===== config.mk =====
export PLATFORM = asap7
export DESIGN_NAME = uart_tx_arb
export DESIGN_NICKNAME = d
export VERILOG_FILES = /design/src/rtl/uart_tx_arb.sv
export SDC_FILE = /design/constraint.sdc
export NUM_CORES = 1
export LEC_CHECK = 0
export BUFFER_PORTS_ARGS = -buffer_cell BUFx2_ASAP7_75t_R
export CORE_MARGIN = 1
export CORE_UTILIZATION = 55
export CORNER = BC
export DETAILED_ROUTE_END_ITERATION = 8
export PLACE_DENSITY = 0.82
export SYNTH_ARGS = -nofsm -noshare
export SYNTH_HDL_FRONTEND = slang
export SYNTH_SLANG_ARGS = --single-unit

===== constraint.sdc =====
# times in ps, capacitances in fF
create_clock -name clk -period 270 [get_ports clk]
set_input_delay 27 -clock clk [delete_from_list [all_inputs] [get_ports clk]]
set_output_delay 27 -clock clk [all_outputs]
set_load 5 [all_outputs]

===== src/rtl/uart_tx_arb.sv =====
// Round-robin arbiter that time-shares one uart_tx serializer between N_REQ byte requesters.
// Define UART_ARB_LOCK_EN to add req_lock, which keeps multi-byte packets atomic.
module uart_tx_arb #(
   parameter int N_REQ = 4,
   parameter int ID_W  = 2
) (
   input  logic               clk,
   input  logic               rst,
   input  logic [N_REQ-1:0]   req_valid,
   input  logic [8*N_REQ-1:0] req_data,
`ifdef UART_ARB_LOCK_EN
   input  logic [N_REQ-1:0]   req_lock,
`endif
   output logic [N_REQ-1:0]   req_ready,
   output logic [7:0]         tx_data,
   output logic               tx_valid,
   input  logic               tx_ready,
   output logic [ID_W-1:0]    grant_id,
   output logic               busy,
   output logic [1:0]         dbg_state
);

   // Handshakes: a byte moves on a rising clk edge where valid && ready are both high.
   // req_ready depends on req_valid within the cycle; tx_valid never depends on tx_ready.
   typedef enum logic [1:0] {
      IDLE      = 2'd0,
      ISSUE     = 2'd1,
      WAIT_LOW  = 2'd2,
      WAIT_HIGH = 2'd3
   } state_t;

   state_t          state;
   state_t          state_nxt;
   logic [ID_W-1:0] ptr;
   logic [ID_W-1:0] ptr_nxt;
   logic [ID_W-1:0] winner;
   logic [7:0]      winner_data;
   logic [N_REQ-1:0] pick;
   logic            winner_found;
   logic [ID_W-1:0] grant_inc;
   logic            hold_ptr;
   int              idx;

   // First valid requester at or above ptr, wrapping modulo N_REQ.
   always_comb begin
      winner       = '0;
      winner_data  = 8'h00;
      pick         = '0;
      winner_found = 1'b0;
      idx          = 0;
      for (int k = 0; k < N_REQ; k++) begin
         idx = int'(ptr) + k;
         if (idx >= N_REQ) idx = idx - N_REQ;
         if (!winner_found && req_valid[idx]) begin
            winner_found = 1'b1;
            winner       = ID_W'(idx);
            winner_data  = req_data[8*idx +: 8];
            pick[idx]    = 1'b1;
         end
      end
   end

   assign grant_inc = (grant_id == ID_W'(N_REQ - 1)) ? '0 : grant_id + 1'b1;

   // Holding ptr at grant_id also covers lock release: if that requester has gone
   // invalid the search from grant_id naturally lands on grant_id+1 onward.
`ifdef UART_ARB_LOCK_EN
   assign hold_ptr = req_lock[grant_id];
`else
   assign hold_ptr = 1'b0;
`endif

   always_comb begin
      state_nxt = state;
      ptr_nxt   = ptr;
      req_ready = '0;
      case (state)
         IDLE: begin
            if (winner_found) begin
               req_ready = pick;
               state_nxt = ISSUE;
            end
         end
         ISSUE: begin
            if (tx_ready) state_nxt = WAIT_LOW;
         end
         WAIT_LOW: begin
            if (!tx_ready) state_nxt = WAIT_HIGH;
         end
         WAIT_HIGH: begin
            if (tx_ready) begin
               state_nxt = IDLE;
               ptr_nxt   = hold_ptr ? grant_id : grant_inc;
            end
         end
         default: state_nxt = IDLE;
      endcase
   end

   always_ff @(posedge clk or negedge rst) begin
      if (!rst) begin
         state    <= IDLE;
         ptr      <= '0;
         grant_id <= '0;
         tx_data  <= 8'h00;
      end else begin
         state <= state_nxt;
         ptr   <= ptr_nxt;
         if (state == IDLE && winner_found) begin
            tx_data  <= winner_data;
            grant_id <= winner;
         end
      end
   end

   assign tx_valid  = (state == ISSUE);
   assign busy      = (state != IDLE);
   assign dbg_state = state;

`ifndef SYNTHESIS
   a_ready_onehot: assert property (@(posedge clk) disable iff (!rst) $onehot0(req_ready));
   a_ready_idle:   assert property (@(posedge clk) disable iff (!rst) (req_ready != '0) |-> (state == IDLE));
   a_issue_hold:   assert property (@(posedge clk) disable iff (!rst)
                      (state == ISSUE && !tx_ready) |=> (state == ISSUE && $stable(tx_data)));
`endif

endmodule

; ---- Word level (Yosys, flattened, before mapping)
; Index checks and enable logic that the tools add are counted.
[totals]
reg_bits = 14
output_inout_bits = 18
wordCells = 102
[op_classes]
n_addsub = 8
order_cmp = 12
eq_ne = 8
shift = 4
muxes = 48
bitwise = 3
reduce_logical = 15
[ops]
columns = cell, n
row1 = >= comparator 32 x 1 -> 1 bit (second input constant), 4
row2 = less-than comparator 32 x 4 -> 1 bit (second input constant), 4
row3 = two-way mux 32 bit, 4
row4 = indexed part select 32 x 32 -> 8 bit, 4
row5 = two-way mux 8 bit, 4
row6 = two-way mux 4 bit, 6
row7 = two-way mux 2 bit, 9
row8 = two-way mux 1 bit, 16
row9 = bitwise OR 4 bit, 3
row10 = subtractor 3 x 3 -> 4 bit (second input constant), 3
row11 = >= comparator 3 bit (second input constant), 3
row12 = binary-select mux 1 bit (select 2 bit), 4
row13 = demux 1 bit (select 2 bit), 4
row14 = logical AND 1 bit, 8
row15 = case mux 2 bit (4 select lines), 1
row16 = adder 2 x 2 -> 3 bit (second input constant), 2
row17 = == test 2 bit (second input constant), 3
row18 = != test 2 bit (second input constant), 3
row19 = AND reduction 4 bit, 1
row20 = subtractor 2 x 3 -> 4 bit (second input constant), 1
row21 = adder 2 x 1 -> 3 bit (second input constant), 1
row22 = >= comparator 2 x 3 -> 1 bit (second input constant), 1
row23 = logical NOT 1 bit, 3
row24 = adder 2 x 1 -> 2 bit (second input constant), 1
row25 = 5 further kinds, 5

; ---- Longest topological paths before layout
; Gate-level depths: netlist of the first run.
[logic_depth]
depth_word = 17
ltp_mapped = 8

; ---- Worst setup path after synthesis of the first run
; Ideal clock, no wire load.
[synth_timing]
path_type = flip-flop to flip-flop
start = register ptr[1]
end = register tx_data[0]
t_arrival_ps = 201.1
required_time_ps = 264.6
slack_ps = 63.5
stages_incl_launch_ff = 8
period_less_slack_ps = 206.5
cell_sequence = DFFASRHQNx1 -> BUFx6f -> BUFx12f -> AOI211x1 -> AO21x2 -> OA211x2 -> OR4x1 -> OA22x2
[synth_via]
elab_chain_cells = 16
[synth_lines]
columns = element, line
row1 = start: declaration, 34  ; logic [ID_W-1:0] ptr;
row2 = start signal: assignment, 108  ; ptr <= ptr_nxt;
row3 = branches (longest 16 deep; another with subtractor 3 x 3 -> 4 bit), --
row4 = end signal: assignment, 110  ; tx_data <= winner_data;
row5 = end: declaration, 15  ; output logic [7:0] tx_data,
; Several ways; the timed one is not identified. The select of a mux whose other input is x is not followed.
; A chain may end at the register's enable or synchronous reset.

; ---- Worst setup path in the final report of the first run
[layout_timing]
start = register ptr[1]
end = register tx_data[1]
; The elaborated chain is that of the path after synthesis.

==> out/results.md, run 1 <==
| Metric | Reported |
| --- | --- |
| Outcome | finished clean |
| CTS H-tree depth | 1 |
| Clock Sinks | 14 |
| Fmax achieved | 4381 MHz |
| Final clock period utilization by the worst path | 84.55% |
| Time the worst path needs with I/O delays and setup | 228.3 ps |
| Static leakage | 19.92 nW |
| Clock-pin slew of the registers on the worst-case setup and hold paths | 20 ps |
| Setup slack on the worst flop-to-flop path | 42 ps |
| Floorplan row count | 27 |
| Number of failing hold endpoints at the final stage | 0 |
| CTS tree | done |
| Total power consumption of the routed design | 1.068 mW |
| Total wire length | 676 um |
| Beginning of the worst register-to-register path | ptr[1] |
| Internal power | 557.4 uW |
| Final antenna-violating net count | 0 |
| TNS Setup | 0 ps |
| Overall overflow remaining after global route | 0 |
| Relative contribution of sequential cells to total power | 14.6% |
| Share of final-layout standard cells stronger than drive strength 1 | 43.54% |
| P&R area growth vs syn | 16.16% |
| Initial Utilization | 55.94% |
| Via-to-Cell Ratio | 7.021 |
| Multi-input combinational cell area | 21.26 sq um |
| Headroom to the max-slew limit | 70.25% |
| Netlist Area Pre-Place | 29.95 sq um |
| Reg2Reg Capture Point | tx_data[1] |
| Fraction of power consumed by combinational cells | 81.5% |
| Overall track demand over capacity in global routing | 9.505% |
| Number of buffers added by the clock tree synthesis step | 3 |
| Clock group share of total power | 3.9% |
| Routed WL per cell | 1.747 um |
| Yosys warns | 1 |
| DRC errors left | 0 |
| Max_cap viols | 0 |
| Global-route wire length before repair | 1.106 mm |
| Worst Setup Start Kind | register |
| Worst-Margin Slew | 95.21 ps |
| Count of buffers added by post-CTS timing repair for setup | 0 |
| Critical path endpoint category | register |
| Post-Synthesis Cells | 279 |
| Final Max Tran Viols | 0 |
| I/O pins | 57 |
| Longest Clk Path Bufs | 2 |
| Number of vias in the routed layout | 2717 |
| FFs w/ async S/R, synth | 100.0% |
| Die width | 9.379 um |
| Number of nets in the layout | 374 |
| Synth Flop Type | DFFASRHQNx1_ASAP7_75t_R |
| Share of synthesized area occupied by flip-flops and latches | 17.72% |
| Top fanout value on the critical path | 16 |
| Quantity of I/O buffers inserted on ports | 56 |
| Average cell area after synthesis | 0.1073 sq um |
| Core area | 53.54 sq um |
| Setup violations, final | 0 |
| # diodes | 0 |
| Synth unique cells | 29 |
| Worst min-delay path class | in2async |
| Switching power share of the total | 47.82% |
| Vertical die dimension | 9.379 um |
| Clock root buffer | BUFx2_ASAP7_75t_R |
| Net Sw Power | 510.9 uW |
| Number of synthesized register bits | 14 |
| Later-pin clock latency in the skew report | 32 ps |
| Pwr Density | 30710 nW/um^2 |
| Type of the worst setup path | reg2reg |
| Data required time of the critical path | 299 ps |
| Placer congestion estimate | 0.5470 |
| Vias in the first global route | 2536 |
| Final-layout fill cell count | 343 |
| Detailed Routing Iterations Pass 1 | 4 |
| Cell count of the worst reg-to-reg path | 7 |
| Data arrival time of the worst path | 258 ps |
| Area of the die | 87.97 sq um |
| Final HPWL DP | 511.7 um |
| Peak supply drop | 5.905 mV |
| Maximum number of pins on one net before global-route repair | 65 |
| Unrepaired setup endpoints after global routing | no |
| FF/Latch Area | 5.307 sq um |
| Final clock skew | 1.855 ps |
| Number of DRC markers in iteration 0 | 44 |
through the flow:
stage	util [%]	cells	hold slack (ps)	setup slack [ps]	instance area, sq um
after floorplan	-	292	10.10	63.48	30.52
after global routing	64.98	387	9.566	36.92	34.79
final	64.98	387	9.443	41.72	34.79
after global placement	64.43	383	32.59	48.95	34.50
after detailed placement	64.43	383	32.45	46.89	34.50
after CTS	64.98	387	9.821	44.57	34.79
synthesized netlist by cell type, types with 2 or more instances:
| master | number | area (sq um) |
|---|---|---|
| AO21x1_ASAP7_75t_R | 45 | 3.937 |
| DFFASRHQNx1_ASAP7_75t_R | 14 | 5.307 |
| BUFx3_ASAP7_75t_R | 3 | 0.2624 |
| AO32x1_ASAP7_75t_R | 3 | 0.3499 |
| OA211x2_ASAP7_75t_R | 20 | 2.333 |
| OR3x1_ASAP7_75t_R | 3 | 0.2624 |
| OA22x2_ASAP7_75t_R | 9 | 1.312 |
| AND2x2_ASAP7_75t_R | 37 | 3.237 |
| OR4x1_ASAP7_75t_R | 8 | 0.8165 |
| BUFx4f_ASAP7_75t_R | 4 | 0.4666 |
| NAND2x1_ASAP7_75t_R | 21 | 1.837 |
| AND3x1_ASAP7_75t_R | 15 | 1.312 |
| INVx1_ASAP7_75t_R | 24 | 1.050 |
| NOR2x1_ASAP7_75t_R | 20 | 1.750 |
| OAI21x1_ASAP7_75t_R | 2 | 0.2333 |
| AOI21x1_ASAP7_75t_R | 15 | 1.750 |
| OA21x2_ASAP7_75t_R | 9 | 0.9185 |
| BUFx2_ASAP7_75t_R | 15 | 1.094 |
| AO221x1_ASAP7_75t_R | 2 | 0.2916 |
logic make-up (layout without fill, tap and decap cells):
logic type	count (synthesis)	after routing	share of synthesized area [%]
AO/OA/AOI/OAI	108	108	38.85
flip-flops	14	14	17.72
AND/OR/NAND/NOR	106	106	31.60
XOR/XNOR	1	1	0.5355
buffers and inverters	49	90	11.15
other	1	14	0.1461
placed cells by master (no fill, tap or decap), types with 8 or more instances in the layout:
master                    n
AND2x2_ASAP7_75t_R       37
AND3x1_ASAP7_75t_R       15
AO21x1_ASAP7_75t_R       45
AOI21x1_ASAP7_75t_R      15
BUFx2_ASAP7_75t_R        60
DFFASRHQNx1_ASAP7_75t_R  14
INVx1_ASAP7_75t_R        24
NAND2x1_ASAP7_75t_R      21
NOR2x1_ASAP7_75t_R       20
OA211x2_ASAP7_75t_R      20
OA21x2_ASAP7_75t_R        9
OA22x2_ASAP7_75t_R        9
OR4x1_ASAP7_75t_R         8
TIEHIx1_ASAP7_75t_R      14
area by class of cell:
cell class / count / share of cell area, %
multi-input cells: 215 / 61.11
flip-flops and latches: 14 / 15.26
repair buffers: 62 / 13.54
well taps: 54 / 4.526
inverters: 25 / 3.185
tie cells: 14 / 1.760
clock buffers: 3 / 0.6287
worst max-delay path: stages (launching register included):
cell and delay (ps):
DFFASRHQNx1_ASAP7_75t_R 51, BUFx3_ASAP7_75t_R 29, AND2x2_ASAP7_75t_R 23, AO21x1_ASAP7_75t_R 19, AO21x2_ASAP7_75t_R 26, OA211x2_ASAP7_75t_R 31, OR4x1_ASAP7_75t_R 26, OA22x2_ASAP7_75t_R 19
repair_timing:
item,CTS,global route
gates resized for setup,0,0
hold buffers,1,0
endpoints found under the hold margin,14,0
sequential cells by signal, summed over array words and instances (netlist names):
signal and flops:
tx_data 8, ptr 2, dbg_state 2, grant_id 2
layer usage:
| metal | routed length (um) | GRT usage (%) | up-vias |
|---|---|---|---|
| M2 | 235 | 20.14 | 1443 |
| M1 | - | - | 1066 |
| M6 | 0 | 0 | 0 |
| M3 | 341 | 20.15 | 173 |
| M5 | 28 | 2.501 | 0 |
| M4 | 71 | 2.955 | 35 |
| M7 | 0 | 0 | - |
power groups by stage:
stage	sequential (mW)	clock, mW	combinational (mW)
final	0.156	0.0420	0.871
after global routing	0.158	0.0435	0.904
after CTS	0.156	0.0413	0.868
after detailed placement	0.159	0	0.865
after global placement	0.158	0	0.857
after floorplan	0.160	0	0.790
worst max path at each step:
stage,start,endpoint,slack [ps],cells after the start
floorplan,ptr[1],tx_data[0],63,7
global placement,ptr[1],tx_data[4],49,7
detailed placement,ptr[1],tx_data[4],47,7
CTS,ptr[1],tx_data[0],45,7
global route,ptr[1],tx_data[0],37,7
finish,ptr[1],tx_data[1],42,7
Note: power is estimated with default switching activity, not from simulation.
==> run 2: changes to the inputs <==
--- a/config.mk
+++ b/config.mk
@@ -7,10 +7,10 @@
 export LEC_CHECK = 0
 export BUFFER_PORTS_ARGS = -buffer_cell BUFx2_ASAP7_75t_R
 export CORE_MARGIN = 1
-export CORE_UTILIZATION = 55
+export CORE_UTILIZATION = 50
 export CORNER = BC
 export DETAILED_ROUTE_END_ITERATION = 8
-export PLACE_DENSITY = 0.82
+export PLACE_DENSITY = 0.79
 export SYNTH_ARGS = -nofsm -noshare
 export SYNTH_HDL_FRONTEND = slang
 export SYNTH_SLANG_ARGS = --single-unit
==> constraint.sdc (replaced) <==
# times in ps, capacitances in fF
create_clock -name clk -period 200 [get_ports clk]
set_input_delay 20 -clock clk [delete_from_list [all_inputs] [get_ports clk]]
set_output_delay 20 -clock clk [all_outputs]
set_load 5 [all_outputs]
==> run 2 against run 1 <==
Effect of this change: the flow now finishes with violations (setup timing); register-to-register slack worse by 52 ps; power up 53%; sequential share of layout area down 1.4 points; die area up 7.8%; first-iteration DRC count up 41%; hold slack worse by 7.4 ps; clock skew about the same; via count up 3.5%; final area up 10%; sequential cell count unchanged; clock power up 90%; utilization up 1.3 points; critical path type unchanged; critical endpoint is now tx_data[6]; largest power group unchanged; highest routed layer unchanged.
==> out/results.md, run 2 (synthesis gave the netlist of run 1 again) <==
| Metric | Reported |
| --- | --- |
| Final cell count without fillers | 419 |
| Commonest non-fill, non-tap cells in the layout | BUFx2_ASAP7_75t_R, AO21x1_ASAP7_75t_R, AND2x2_ASAP7_75t_R, BUFx3_ASAP7_75t_R, INVx1_ASAP7_75t_R |
| Worst min-delay path class | in2async |
| Core area | 57.97 sq um |
| Worst Setup Start Kind | register |
| Dpl cells | 409 |
| Final Max Tran Viols | 0 |
| Outcome | finished with violations |
| Setup violations, final | 11 |
| Maximum number of pins on one net before global-route repair | 37 |
| Total wire length | 703 um |
| Share of final-layout standard cells stronger than drive strength 1 | 48.21% |
| Violations in the final reports | setup timing |
| Overall overflow remaining after global route | 0 |
| Number of nets in the layout | 403 |
| Switching power share of the total | 44.62% |
| Final-layout fill cell count | 349 |
| Internal power | 903.3 uW |
| Longest Clk Path Bufs | 2 |
| Area of the die | 94.85 sq um |
| # diodes | 0 |
| Register containing the most flip-flops in the final layout | tx_data |
| Routed M2 length | 246 um |
| Number of vias in the routed layout | 2813 |
| Most common cell after layout, fill and taps aside | BUFx2_ASAP7_75t_R |
| I/O pins | 57 |
| Pwr Density | 42440 nW/um^2 |
| Vias in the first global route | 2646 |
| Data arrival time of the worst path | 240 ps |
| Routed WL per cell | 1.678 um |
| Fmax achieved | 4748 MHz |
| Number of failing hold endpoints at the final stage | 0 |
| Initial Utilization | 51.66% |
| Data required time of the critical path | 229 ps |
| DR top layer | M5 |
| P&R area growth vs syn | 28.34% |
| Max_cap viols | 0 |
| Setup ws final | -10.61 ps |
| Headroom to the max-slew limit | 82.06% |
| Detailed Routing Iterations Pass 1 | 4 |
| CTS H-tree depth | 1 |
| Worst-Margin Slew | 57.42 ps |
| Top fanout value on the critical path | 27 |
| Number of DRC markers in iteration 0 | 62 |
| Die width | 9.739 um |
| Static leakage | 23.43 nW |
| Clock Sinks | 14 |
| Quantity of I/O buffers inserted on ports | 56 |
| Number of buffers added by the clock tree synthesis step | 3 |
| Via-to-Cell Ratio | 6.714 |
| Final antenna-violating net count | 0 |
| Clock group share of total power | 4.9% |
| Later-pin clock latency in the skew report | 32 ps |
| M4 routed wirelength | 76 um |
| TNS Setup | -70.54 ps |
| M3 wire length | 360 um |
| Total power consumption of the routed design | 1.631 mW |
| CTS tree | done |
| Final clock period utilization by the worst path | 105.3% |
| Global-route wire length before repair | 1.162 mm |
| Floorplan row count | 28 |
| Peak supply drop | 9.854 mV |
| Net Sw Power | 727.7 uW |
| Relative contribution of sequential cells to total power | 12.9% |
| Critical path endpoint category | register |
| Fraction of power consumed by combinational cells | 82.2% |
| FF/Latch Area | 5.307 sq um |
| Final HPWL DP | 554.2 um |
| Final clock skew | 1.868 ps |
| DRC errors left | 0 |
| Time the worst path needs with I/O delays and setup | 210.6 ps |
| Unrepaired setup endpoints after global routing | yes |
| Overall track demand over capacity in global routing | 9.049% |
| Multi-input combinational cell area | 21.43 sq um |
| Flip-flop count of the largest register after layout | 8 |
| Clock-pin slew of the registers on the worst-case setup and hold paths | 20 ps |
| Placer congestion estimate | 0.5616 |
| Vertical die dimension | 9.739 um |
| Type of the worst setup path | reg2reg |
| Clock root buffer | BUFx2_ASAP7_75t_R |
run 2: changes by cell type in the layout (fill, tap and decap cells not counted), sizes merged:
cell	delta
BUF	+30
run 2: area by class of cell:
type / instances / area share, %
clock buffers: 4 / 1.024
inverters: 25 / 3.035
multi-input cells: 215 / 55.77
flip-flops and latches: 14 / 13.81
well taps: 56 / 4.249
tie cells: 14 / 1.593
repair buffers: 91 / 20.52
run 2: path summary, 6_finish.rpt:
| kind | from | end | slack [ps] | depth (start not counted) |
|---|---|---|---|---|
| min in group clk | tx_ready | dbg_state[0] | 4 | 3 |
| max reg2reg | ptr[1] | tx_data[6] | -11 | 8 |
| max | ptr[1] | tx_data[6] | -11 | 8 |
| min reg2reg | grant_id[1] | grant_id[1] | 42 | 1 |
| max in group asynchronous | rst | ptr[0] | 188 | 2 |
| min | rst | tx_data[2] | 2 | 2 |
run 2: through the flow:
step / util [%] / instance area [sq um] / setup slack (ps) / hold slack [ps]
after floorplan: - / 30.62 / -2.423 / 3.097
after global placement: 63.83 / 37.00 / -2.190 / 25.32
after detailed placement: 63.83 / 37.00 / -3.915 / 25.56
after CTS: 65.87 / 38.19 / -5.873 / 2.567
after global routing: 66.30 / 38.43 / -12.11 / 1.166
final: 66.30 / 38.43 / -10.61 / 2.029
run 2: layer usage:
layer	vias to the layer above	track usage, %
M1	1125	-
M2	1446	20.01
M3	211	19.74
M4	31	1.561
M5	0	1.979
M6	0	0
M7	-	0
run 2: repair_timing:
action | CTS | global route
setup endpoints to repair | 11 | 12
gates resized for setup | 13 | 2
hold endpoints to repair | 14 | 0
pin swaps | 10 | 5
setup buffers | 3 | 2
hold buffers | 1 | 0
run 2: power by group through the flow:
stage / registers (mW) / clock network [mW] / logic [mW]
3_3_place_gp: 0.213 / 0 / 1.27
4_1_cts: 0.210 / 0.0802 / 1.33
6_report: 0.210 / 0.0799 / 1.34
3_5_place_dp: 0.213 / 0 / 1.28
2_1_floorplan: 0.215 / 0 / 1.07
5_1_grt: 0.212 / 0.0828 / 1.40
run 2: critical path: stages, from the launching register on:
cell                     delay [ps]
DFFASRHQNx1_ASAP7_75t_R          48
BUFx6f_ASAP7_75t_R               21
BUFx12f_ASAP7_75t_R              16
AND2x2_ASAP7_75t_R               23
AOI21x1_ASAP7_75t_R              12
NAND2x1_ASAP7_75t_R               7
OA211x2_ASAP7_75t_R              27
OR4x1_ASAP7_75t_R                25
OA22x2_ASAP7_75t_R               19
==> run 3: changes to the inputs <==
==> constraint.sdc (replaced) <==
# times in ps, capacitances in fF
create_clock -name clk -period 200 [get_ports clk]
set_input_delay 20 -clock clk [delete_from_list [all_inputs] [get_ports clk]]
set_output_delay 20 -clock clk [all_outputs]
set_load 10 [all_outputs]
==> run 3 against run 2 <==
Effect of this change: largest cell class unchanged; combinational power up 5%; sequential cell count did not move; final area shrank 1.3%; utilization decreased by 0.86 points; setup slack better by 4.0 ps; non-clock buffer count fell by 2; clock skew grew 0.37 ps; critical endpoint is now tx_data[2]; sequential share of layout area is 0.18 points higher; the run still ends with setup timing unresolved.
==> out/results.md, run 3 (synthesis gave the netlist of run 1 again) <==
| Metric | Reported |
| --- | --- |
| Number of buffers added by the clock tree synthesis step | 3 |
| Reg2Reg Capture Point | tx_data[2] |
| Crit path buf inv count | 1 |
| Worst-Margin Slew | 57.01 ps |
| Most common cell after layout, fill and taps aside | BUFx2_ASAP7_75t_R |
| Final antenna-violating net count | 0 |
| Clock root buffer | BUFx2_ASAP7_75t_R |
| Number of nets in the layout | 401 |
| Final clock skew | 2.237 ps |
| Number of vias in the routed layout | 2857 |
| Share of final-layout standard cells stronger than drive strength 1 | 48.89% |
| Multi-input combinational cell area | 21.40 sq um |
| Setup ws final | -6.639 ps |
| Most repeated library cell on the critical path | OA22x2_ASAP7_75t_R |
| Time the worst path needs with I/O delays and setup | 206.6 ps |
| Final-layout fill cell count | 335 |
| Fmax achieved | 4839 MHz |
| Final Max Tran Viols | 0 |
| Worst min-delay path class | in2async |
| Area of the die | 94.85 sq um |
| Later-pin clock latency in the skew report | 31 ps |
| Total wire length | 716 um |
| Placement Cell Area | 37.11 sq um |
| Static leakage | 22.87 nW |
| Switching power share of the total | 48.47% |
| Number of DRC markers in iteration 0 | 77 |
| Top fanout value on the critical path | 8 |
| Fraction of power consumed by combinational cells | 84.4% |
| Pwr Density | 44050 nW/um^2 |
| Beginning of the worst register-to-register path | ptr[1] |
| Clock Sinks | 14 |
| Final clock period utilization by the worst path | 103.3% |
| Data required time of the critical path | 227 ps |
| Register containing the most flip-flops in the final layout | tx_data |
| I/O pins | 57 |
| CTS tree | done |
| Final HPWL DP | 558.8 um |
| Outcome | finished with violations |
| Longest Clk Path Bufs | 2 |
| Critical path endpoint category | register |
| Critical-path cell list | BUFx6f -> AND2x4 -> AO32x1 -> OA22x2 -> OA211x2 -> OR4x1 -> OA22x2 |
| P&R area growth vs syn | 26.68% |
| Max stage delay cell, worst path | DFFASRHQNx1_ASAP7_75t_R |
| # diodes | 0 |
| Worst slack, placed | -3.263 ps |
| Via-to-Cell Ratio | 6.868 |
| Die width | 9.739 um |
| Peak supply drop | 8.543 mV |
| Flip-flop count of the largest register after layout | 8 |
| Commonest non-fill, non-tap cells in the layout | BUFx2_ASAP7_75t_R, AO21x1_ASAP7_75t_R, AND2x2_ASAP7_75t_R, BUFx3_ASAP7_75t_R, INVx1_ASAP7_75t_R |
| TNS Setup | -37.02 ps |
| Final standard cell area without fillers | 37.94 sq um |
| Setup slack on the worst flop-to-flop path | -7 ps |
| CTS H-tree depth | 1 |
| Worst Setup Start Kind | register |
| Dpl cells | 409 |
| Cell count of the worst reg-to-reg path | 7 |
| Max_cap viols | 0 |
| Total power consumption of the routed design | 1.671 mW |
| Overall overflow remaining after global route | 0 |
| Placer congestion estimate | 0.5582 |
| Core area | 57.97 sq um |
| Violations in the final reports | setup timing |
| Slowest cell delay on critical path | 45 ps |
| Clock-pin slew of the registers on the worst-case setup and hold paths | 19 ps |
| Worst hold slack across all endpoints | 3.708 ps |
| Routed WL per cell | 1.721 um |
| Internal power | 861.2 uW |
| Vertical die dimension | 9.739 um |
| Maximum number of pins on one net before global-route repair | 29 |
| DRC errors left | 0 |
| Utilization after layout | 65.44% |
| Overall track demand over capacity in global routing | 9.329% |
| Quantity of I/O buffers inserted on ports | 56 |
| Setup violations, final | 9 |
| Clock group share of total power | 3.3% |
| Initial Utilization | 51.66% |
| FF/Latch Area | 5.307 sq um |
| Cell class contributing the biggest share of worst-path delay | compound AO/OA/AOI/OAI gates |
| Detailed Routing Iterations Pass 1 | 4 |
| Net Sw Power | 810.1 uW |
| Data arrival time of the worst path | 234 ps |
| Final cell count without fillers | 416 |
| Headroom to the max-slew limit | 82.19% |
| Type of the worst setup path | reg2reg |
| Floorplan row count | 28 |
| Unrepaired setup endpoints after global routing | yes |
| Number of failing hold endpoints at the final stage | 0 |
| Global-route wire length before repair | 1.182 mm |
| Vias in the first global route | 2677 |
| Relative contribution of sequential cells to total power | 12.4% |
[run 3: cell count changes in the layout (fill, tap and decap cells not counted), moves of 2 or more]
cell,previous run,this run
AND3x1_ASAP7_75t_R,15,13
AND3x2_ASAP7_75t_R,0,2
BUFx3_ASAP7_75t_R,28,24
INVx1_ASAP7_75t_R,24,22
INVx2_ASAP7_75t_R,0,2
[run 3: cell type report]
| type | instances | area share, % |
|---|---|---|
| clock buffer | 3 | 0.5765 |
| tie | 14 | 1.614 |
| multi-input combinational | 215 | 56.42 |
| tap | 56 | 4.304 |
| timing repair buffer | 89 | 20.06 |
| sequential | 14 | 13.99 |
| inverter | 25 | 3.036 |
[run 3: metal layers]
layer,track usage [%],wire (um)
M2,19.37,251
M3,20.87,378
M4,1.603,61
M5,2.770,25
M6,0,0
M7,0,0
[run 3: repair_timing]
item | in CTS | in global routing
gates cloned | 0 | 0
pin swaps | 14 | 8
endpoints found under the setup margin | 11 | 11
setup buffers | 2 | 1
hold buffers | 1 | 0
hold endpoints to repair | 14 | 0
resized for setup | 10 | 1
[run 3: worst max path at each step]
stage	from	to	slack [ps]	cells past startpoint
floorplan	ptr[1]	tx_data[0]	-3	7
global placement	ptr[1]	tx_data[4]	0.8	7
detailed placement	ptr[1]	tx_data[7]	-3	7
CTS	ptr[1]	tx_data[2]	-3	8
global route	ptr[1]	tx_data[3]	-9	8
finish	ptr[1]	tx_data[2]	-7	7
[run 3: power groups by stage]
stage	registers [mW]	clock network [mW]	logic [mW]
after floorplan	0.215	0	1.17
after global placement	0.209	0	1.38
after CTS	0.207	0.0547	1.41
after global routing	0.210	0.0574	1.46
after detailed placement	0.209	0	1.39
final	0.207	0.0543	1.41
